[config.mk]
export PLATFORM = ihp-sg13g2
export DESIGN_NAME = inst_fetch_queue
export DESIGN_NICKNAME = d
export VERILOG_FILES = /design/src/rtl/inst_fetch_queue.sv
export SDC_FILE = /design/constraint.sdc
export NUM_CORES = 1
export LEC_CHECK = 0
export CAP_MARGIN = 10
export CORE_UTILIZATION = 45
export CTS_BUF_LIST = sg13g2_buf_8
export DETAILED_ROUTE_END_ITERATION = 6
export DONT_BUFFER_PORTS = 1
export GPL_ROUTABILITY_DRIVEN = 0
export PLACE_DENSITY = 0.68
export SYNTH_ARGS = -nofsm -noshare
export SYNTH_HDL_FRONTEND = slang
export SYNTH_SLANG_ARGS = --single-unit
[constraint.sdc]
create_clock -name clk -period 1.1 [get_ports clk]
set_input_delay 0.22 -clock clk [delete_from_list [all_inputs] [get_ports clk]]
set_output_delay 0.22 -clock clk [all_outputs]
set_load 0.05 [all_outputs]
[src/rtl/inst_fetch_queue.sv]
// ============================================================================
// Module   : inst_fetch_queue
// Brief    : Continuous-prefetch instruction fetch front end. It owns the
//            fetch PC, reads a 1-cycle-latency memory and buffers the
//            PC-tagged words in a FIFO that feeds decode over valid/ready.
// Revision : 1.0 - initial release
// ============================================================================
`default_nettype none

module inst_fetch_queue #(
    parameter int                ADDR_W   = 8,
    parameter int                DATA_W   = 32,
    parameter int                DEPTH    = 4,
    parameter int                PC_STEP  = 4,
    parameter logic [ADDR_W-1:0] RESET_PC = '0
) (
    input  logic                       clk,
    input  logic                       rst,
    output logic                       mem_rd,
    output logic [ADDR_W-1:0]          mem_addr,
    input  logic [DATA_W-1:0]          mem_data,
    input  logic                       redirect,
    input  logic [ADDR_W-1:0]          redirect_pc,
    output logic                       out_valid,
    input  logic                       out_ready,
    output logic [DATA_W-1:0]          out_instr,
    output logic [ADDR_W-1:0]          out_pc,
    output logic [$clog2(DEPTH):0]     count
);

    localparam int PTR_W = $clog2(DEPTH);
    localparam int CNT_W = PTR_W + 1;

    localparam logic [1:0] c_ST_RUN   = 2'd0;
    localparam logic [1:0] c_ST_STALL = 2'd1;
    localparam logic [1:0] c_ST_FLUSH = 2'd2;

    localparam logic [CNT_W:0]    c_DEPTH_OCC = (CNT_W+1)'(DEPTH);
    localparam logic [ADDR_W-1:0] c_PC_STEP   = ADDR_W'(PC_STEP);

    logic [ADDR_W-1:0] r_fetch_pc;
    logic              r_inflight;
    logic [ADDR_W-1:0] r_inflight_pc;
    logic [PTR_W-1:0]  r_wr_ptr;
    logic [PTR_W-1:0]  r_rd_ptr;
    logic [CNT_W-1:0]  r_count;
    logic [DATA_W-1:0] r_fifo_instr [DEPTH];
    logic [ADDR_W-1:0] r_fifo_pc    [DEPTH];

    logic [CNT_W:0]    w_occupancy;
    logic [1:0]        w_state;
    logic              w_issue;
    logic              w_push;
    logic              w_pop;
    logic              w_not_empty;

    // Occupancy counts the slot already reserved by a read still in flight.
    assign w_occupancy = {1'b0, r_count} + {{CNT_W{1'b0}}, r_inflight};
    assign w_not_empty = (r_count != '0);

    always_comb begin
        w_state = c_ST_RUN;
        if (redirect) begin
            w_state = c_ST_FLUSH;
        end else if (w_occupancy >= c_DEPTH_OCC) begin
            w_state = c_ST_STALL;
        end
    end

    assign w_issue  = !rst && (w_state == c_ST_RUN);
    assign w_push   = r_inflight && !redirect && !rst;
    assign w_pop    = out_valid && out_ready;

    assign mem_rd    = w_issue;
    assign mem_addr  = r_fetch_pc;
    assign out_valid = w_not_empty && !redirect;
    assign out_instr = w_not_empty ? r_fifo_instr[r_rd_ptr] : '0;
    assign out_pc    = w_not_empty ? r_fifo_pc[r_rd_ptr]    : '0;
    assign count     = r_count;

    always_ff @(posedge clk) begin
        if (rst) begin
            r_fetch_pc    <= RESET_PC;
            r_inflight    <= 1'b0;
            r_inflight_pc <= '0;
            r_wr_ptr      <= '0;
            r_rd_ptr      <= '0;
            r_count       <= '0;
        end else if (redirect) begin
            // Anything queued or returning belongs to the abandoned path.
            r_fetch_pc <= redirect_pc;
            r_inflight <= 1'b0;
            r_wr_ptr   <= '0;
            r_rd_ptr   <= '0;
            r_count    <= '0;
        end else begin
            if (w_issue) begin
                r_fetch_pc    <= r_fetch_pc + c_PC_STEP;
                r_inflight    <= 1'b1;
                r_inflight_pc <= r_fetch_pc;
            end else begin
                r_inflight <= 1'b0;
            end
            if (w_push) begin
                r_wr_ptr <= r_wr_ptr + PTR_W'(1);
            end
            if (w_pop) begin
                r_rd_ptr <= r_rd_ptr + PTR_W'(1);
            end
            case ({w_push, w_pop})
                2'b10:   r_count <= r_count + CNT_W'(1);
                2'b01:   r_count <= r_count - CNT_W'(1);
                default: r_count <= r_count;
            endcase
        end
    end

    // Storage needs no reset: count gates every read of it.
    always_ff @(posedge clk) begin
        if (w_push) begin
            r_fifo_instr[r_wr_ptr] <= mem_data;
            r_fifo_pc[r_wr_ptr]    <= r_inflight_pc;
        end
    end

endmodule

`default_nettype wire

==> results of run 1 <==
[through the flow]
stage / power (uW) / cells
2_1_floorplan: 10980 / 769
3_3_place_gp: 11210 / 836
3_5_place_dp: 11260 / 836
4_1_cts: 16470 / 899
5_1_grt: 16890 / 909
6_report: 16410 / 909
[cells in the final DEF, fill, tap and decap left out, types with 4 or more instances in the layout]
master | synthesis | final
dfrbpq_2 | 0 | 7
tiehi | 1 | 186
buf_1 | 20 | 25
inv_1 | 9 | 17
buf_16 | 1 | 7
dfrbpq_1 | 186 | 179
xnor2_1 | 4 | 4
nand2_1 | 21 | 21
buf_2 | 17 | 11
buf_8 | 5 | 111
a21oi_1 | 22 | 22
nor2_1 | 9 | 8
mux2_1 | 163 | 163
mux4_1 | 40 | 40
nand3_1 | 6 | 6
nand2b_1 | 9 | 9
buf_4 | 3 | 21
nor2b_2 | 0 | 40
[sequential cells by signal, indices dropped and copies added (netlist names), named ones only]
signal and flops:
r_rd_ptr 2, r_fifo_pc 32, count 3, r_inflight 1, r_inflight_pc 8, mem_addr 8, r_wr_ptr 2, r_fifo_instr 128
[cell families (layout without fill, tap and decap cells)]
family	count (synthesis)	after routing
AOI/OAI and AO/OA	31	31
xor gates and xnor gates	6	6
buffers and inverters	56	196
DFF	186	186
muxes	203	203
other	1	186
and+or+nand+nor	101	101
[worst max-delay path by stage]
stage | start | to | slack [ns]
finish | register | out_instr[19] | -0.26
CTS | register | out_instr[10] | -0.30
detailed placement | redirect | r_fifo_instr[3][11]$_DFFE_PP_ | -0.05
global route | register | out_instr[10] | -0.34
floorplan | rst | r_fifo_pc[0][0]$_DFFE_PP_ | -0.09
global placement | redirect | r_fifo_pc[1][6]$_DFFE_PP_ | -0.01
[per-layer routing]
layer | vias to the layer above | GRT usage (%) | wire length (um) | part of all wire (%)
Metal5 | - | 0 | 0 | 0
Metal4 | 0 | 0.02719 | 251 | 0.93
Metal3 | 50 | 11.72 | 11760 | 43
Metal2 | 2372 | 18.97 | 15060 | 56
Metal1 | 2752 | - | - | -
[final cells by class]
| class | instances | area [um^2] | area share [%] |
|---|---|---|---|
| clock buffers | 49 | 1156 | 5.753 |
| clock inverters | 8 | 43.55 | 0.2167 |
| inverters | 10 | 59.88 | 0.2980 |
| multi-input cells | 341 | 5942 | 29.58 |
| flip-flops and latches | 186 | 9125 | 45.42 |
| tie cells | 186 | 1350 | 6.719 |
| repair buffers | 129 | 2415 | 12.02 |
[where the power goes]
group | internal, uW | total [uW] | switching, uW
registers | 9770 | 9950 | 181
logic | 838 | 1290 | 451
clock network | 3280 | 5170 | 1890
total | 13900 | 16400 | 2520
[worst reg2reg max path, stage by stage (launching register included)]
cell and delay [ns]:
dfrbpq_2 0.19, buf_1 0.07, nand3_1 0.15, nand2_2 0.08
buf_1 0.11, buf_8 0.09, mux2_1 0.16, a21oi_1 0.07
[repair_timing]
| action | 4_1_cts | 5_1_grt |
|---|---|---|
| cloned | 0 | 0 |
| endpoints found under the hold margin | 15 | 1 |
| setup endpoints to repair | 65 | 72 |
| hold buffers | 1 | 2 |
| pin swaps | 1 | 5 |
| setup buffers | 5 | 7 |
| gates resized for setup | 15 | 14 |
==> flow_summary_export.csv, run 1 <==
group,metric,value,unit
global_route,grtUsageTotal,7.494,%
layout,drive_gt1_share,22.33,%
routing,post_drt_via_cell_ratio,5.692,
timing,rsz0062_at_grt,"yes",
timing,whs,0.03122,ns
synth,synth_cell_type_count,32,
layout,area_growth,29.95,%
cts,cts_buffers,49,
floorplanning,initial_core_util,46.11,%
floorplanning,placement_rows,48,
setup_path,cp-end-kind,"primary output",
global_route,grt_remaining_overflow,0,
global_route,grt_pass1_vias,5640,
cts,insertion_delay,0.30,ns
floorplanning,fp.dieH,220.4,um
routing,vias,5174,
synth,synth_ff_type,"dfrbpq_1",
timing,fin_crit_sh,123.3,%
synth,syn_area_per_cell,26.47,um^2
layout,n_fill_cell,1622,
placed_design,hpwlAfterDp,19930,um
synth,yosysMostFrequentCell,"dfrbpq_1",
cts,cts.path.max_buffers,3,
pwr,powerDensity,816.8,nW/um^2
setup_path,ff2ff_path_depth,7,
timing,post-route-min-period,1.357,ns
routing,drt_iter0_drc,246,
worst_hold_path,hp-class,"in2reg",
worst_hold_path,hp-start,"redirect",
routing,firstDrtPassIters,5,
worst_hold_path,hold_path_end,"mem_addr[0]$_SDFFE_PP0P_",
synth,yosys_warnings,1,
floorplanning,coreArea,33530,um^2
routing,wirelength,27060,um
timing,report.final.slew_viol_count,0,
cts,cts_htree_levels,5,
timing,fmax,737.0,MHz
timing,tns,-9.247,ns
timing,drv_fanout,1,
placed_design,io_buffers,0,
floorplanning,pin_count,97,
synth,yosys-top-cells-area,"dfrbpq_1 59%, mux2_1 19%, mux4_1 9.9%",
routing,antenna_left,0,
setup_path,path_class,"reg2out",
timing,finalSetupViolations,42,
layout,n_antenna_cell,0,
setup_path,critical_path.top_delay_family,"buffers and inverters",
pwr,peakVddDrop,6621,uV
synth,syn_area,15460,um^2
synth,synth_comb_area_leader,"multiplexers",
cts,cts-root-buf,"buf_8",
setup_path,worstPathArrival,1.14,ns
setup_path,cp-start-kind,"register",
setup_path,cp_data_required_time,0.88,ns
timing,fin_skew,0.004803,ns
global_route,grt_first_pass_wirelength,41610,um
synth,yosys-top-cells-count,"186 x dfrbpq_1, 163 x mux2_1, 41 x nor2b_1",
routing,drc,0,
setup_path,crit_top_cell,"buf_8",
setup_path,cp_slowest_cell,"mux4_1",
timing,hold_violations,0,
placed_design,dp_worst_setup_slack,-0.05186,ns
routing,wl_per_cell,29.77,um
setup_path,path_depth,5,
setup_path,cp_max_fo,6,
synth,muxShareOfSynthArea,28.99,%
setup_path,r2r_slack,0.04,ns
worst_hold_path,holdPathStages,2,
layout,postLayoutCellArea,20090,um^2
synth,ys_seq_elements,186,
timing,relSlewSlack,87.90,%
timing,worstMarginPinSlew,0.3035,ns
pwr,p_leak,1.006,uW
setup_path,cp_slowest_stage_delay,0.22,ns
synth,netlist.area_leader.share,58.94,%
floorplanning,tap_cells,0,
placed_design,placed_cell_area,18510,um^2
cts,cts_tree,"done",
synth,synth_top_cell_by_area,"dfrbpq_1",
setup_path,cp_num_buf_inv,3,
cts,cts_sinks,186,
layout,final_nets,947,
floorplanning,die_w,220.4,um
setup_path,reg2reg_to,"mem_addr[6]$_SDFFE_PP0P_",
cts,clk_pin_slew_worst_paths,0.03,ns
floorplanning,die_area,48560,um^2
synth,synth_cells,584,
flow_run,maxCapViolCount,0,
synth,yosysSeqAreaShare,58.94,%
global_route,grt_max_degree,21,
status,violations,"fanout limit, setup timing",
synth,synth-compound-area-share,1.947,%
synth,synth-xor-area-share,0.5633,%
layout,post-route-util,59.92,%
global_route,antenna_found_initial,0,
status,status,"finished with violations",
synth,synth-simple-area-share,5.880,%
setup_path,path_cells,"buf_8 -> buf_16 -> mux4_1 -> nor2b_2 -> buf_8",
setup_path,r2r_start,"count[1]$_SDFFE_PP0P_",
timing,setup_ws,-0.2568,ns
No activity file was read; power rests on OpenSTA's default activity.
==> run 2: changes to the inputs <==
--- a/config.mk
+++ b/config.mk
@@ -11,7 +11,8 @@
 export DETAILED_ROUTE_END_ITERATION = 6
 export DONT_BUFFER_PORTS = 1
 export GPL_ROUTABILITY_DRIVEN = 0
-export PLACE_DENSITY = 0.68
+export GPL_TIMING_DRIVEN = 1
+export PLACE_DENSITY = 0.65
 export SYNTH_ARGS = -nofsm -noshare
 export SYNTH_HDL_FRONTEND = slang
 export SYNTH_SLANG_ARGS = --single-unit
==> constraint.sdc (replaced) <==
create_clock -name clk -period 1.4 [get_ports clk]
set_input_delay 0.28 -clock clk [delete_from_list [all_inputs] [get_ports clk]]
set_output_delay 0.28 -clock clk [all_outputs]
set_load 0.05 [all_outputs]
==> run 2 against run 1 <==
Worst hold slack worse by 0.0073 ns; final area down 2.0%; via count down 1.8%; the run still ends with fanout limit, setup timing unresolved; total power down 21%; cell count down 1.7%.
==> flow_summary_export.csv, run 2 (synthesis gave the netlist of run 1 again) <==
group,metric,value,unit
status,status,"finished with violations",
status,violations,"fanout limit, setup timing",
flow_run,maxCapViolCount,0,
layout,mostFrequentLayoutCells,"186 x tiehi, 182 x dfrbpq_1, 163 x mux2_1",
layout,n_antenna_cell,0,
floorplanning,tap_cells,0,
timing,relSlewSlack,87.09,%
setup_path,path_class,"reg2out",
layout,drive_gt1_share,20.69,%
cts,cts-root-buf,"buf_8",
global_route,grtUsageTotal,7.616,%
cts,cts_buffers,49,
cts,cts_tree,"done",
routing,wl_per_cell,30.52,um
layout,final_common_cell,"tiehi",
layout,reg.largest.list,"r_fifo_instr: 128 flops, r_fifo_pc: 32 flops",
floorplanning,die_w,220.4,um
setup_path,cp_num_buf_inv,3,
timing,fmax,706.0,MHz
setup_path,path_depth,5,
timing,drv_fanout,1,
routing,antenna_left,0,
layout,largest_reg_flops,128,
setup_path,ff2ff_path_depth,5,
setup_path,critical_path.top_delay_family,"buffers and inverters",
layout,final_nets,934,
timing,hold_violations,0,
setup_path,cp_max_fo,6,
timing,report.final.slew_viol_count,0,
timing,tns,-0.1107,ns
placed_design,hpwlAfterDp,20180,um
routing,vias,5081,
setup_path,cp_slowest_stage_delay,0.24,ns
floorplanning,coreArea,33530,um^2
global_route,grt_pass1_vias,5714,
routing,post_drt_via_cell_ratio,5.683,
cts,cts.path.max_buffers,3,
routing,firstDrtPassIters,4,
floorplanning,initial_core_util,46.11,%
setup_path,path_cells,"buf_16 -> buf_8 -> mux4_1 -> nor2b_2 -> buf_8",
global_route,grt_remaining_overflow,0,
layout,area_growth,27.34,%
pwr,peakVddDrop,4446,uV
worst_hold_path,holdPathStages,1,
cts,cts_sinks,186,
pwr,finalPower,12890,uW
setup_path,cp_data_required_time,1.12,ns
pwr,powerDensity,654.9,nW/um^2
floorplanning,placement_rows,48,
global_route,grt_first_pass_wirelength,41850,um
timing,rsz0062_at_grt,"yes",
timing,fin_crit_sh,101.2,%
floorplanning,pin_count,97,
layout,top_register,"r_fifo_instr",
placed_design,io_buffers,0,
floorplanning,die_area,48560,um^2
floorplanning,fp.dieH,220.4,um
setup_path,cp-start-kind,"register",
routing,drc,0,
routing,drt_iter0_drc,186,
timing,worstMarginPinSlew,0.3236,ns
setup_path,crit_top_cell,"buf_8",
routing,wirelength,27290,um
timing,fin_skew,0.006722,ns
timing,post-route-min-period,1.417,ns
worst_hold_path,hp-class,"in2reg",
timing,finalSetupViolations,12,
setup_path,worstPathArrival,1.14,ns
global_route,grt_max_degree,21,
global_route,antenna_found_initial,0,
cts,insertion_delay,0.31,ns
cts,cts_htree_levels,5,
timing,setup_ws,-0.01650,ns
cts,clk_pin_slew_worst_paths,0.03,ns
pwr,p_leak,1.020,uW
setup_path,cp_slowest_cell,"mux4_1",
setup_path,cp-end-kind,"primary output",
## run 2: worst register-to-register path: stages (launching register included)
cell      delay (ns)
dfrbpq_1        0.27
inv_1           0.12
or4_1           0.23
buf_1           0.16
buf_1           0.22
mux2_1          0.18
## run 2: metal layers
metal,up-vias,wire length (um),GRT usage [%]
Metal1,2726,-,-
Metal2,2313,14920,18.89
Metal3,42,12170,12.15
Metal4,0,193,0.1088
Metal5,-,0,0
## run 2: power breakdown
group / switching [uW] / internal [uW] / total [uW]
registers: 151 / 7670 / 7830
clock network: 1510 / 2580 / 4090
logic: 337 / 645 / 982
## run 2: through the flow
| stage | utilization [%] | setup WS, ns | area, um^2 | cells | hold slack, ns |
|---|---|---|---|---|---|
| floorplan | - | -0.004974 | 16800 | 769 | 0.2986 |
| global placement | 53.46 | 0.1100 | 17920 | 828 | 0.3081 |
| detailed placement | 53.46 | 0.06483 | 17920 | 828 | 0.3095 |
| CTS | 58.26 | -0.06411 | 19530 | 891 | 0.007104 |
| global route | 58.72 | -0.09292 | 19690 | 894 | 0.003197 |
| finish | 58.72 | -0.01650 | 19690 | 894 | 0.02392 |
## run 2: final timing paths
check                                start                             to  slack, ns
max                               register                   out_instr[9]      -0.02
max reg2reg          r_inflight$_SDFF_PP0_      r_fifo_pc[2][0]$_DFFE_PP_       0.10
min reg2reg  r_fifo_instr[0][30]$_DFFE_PP_  r_fifo_instr[0][30]$_DFFE_PP_       0.32
min                                    rst       mem_addr[7]$_SDFFE_PP0P_       0.02
## run 2: repair_timing
item                       4_1_cts  5_1_grt
pin swaps                        3        2
hold buffers                     0        1
cloned                           0        0
setup endpoints to repair       42       42
setup buffers                    8        2
hold endpoints to repair         0        1
resized for setup               67       23
## run 2: area by class of cell
cell class                      instances  area [um^2]
Timing Repair Buffer                  116         2036
Sequential cell                       186         9119
Multi-Input combinational cell        341         5935
Inverter                               10        59.88
Clock inverter                          6        32.66
Fill cell                            1649        13840
Clock buffer                           49         1156
Tie cell                              186         1350
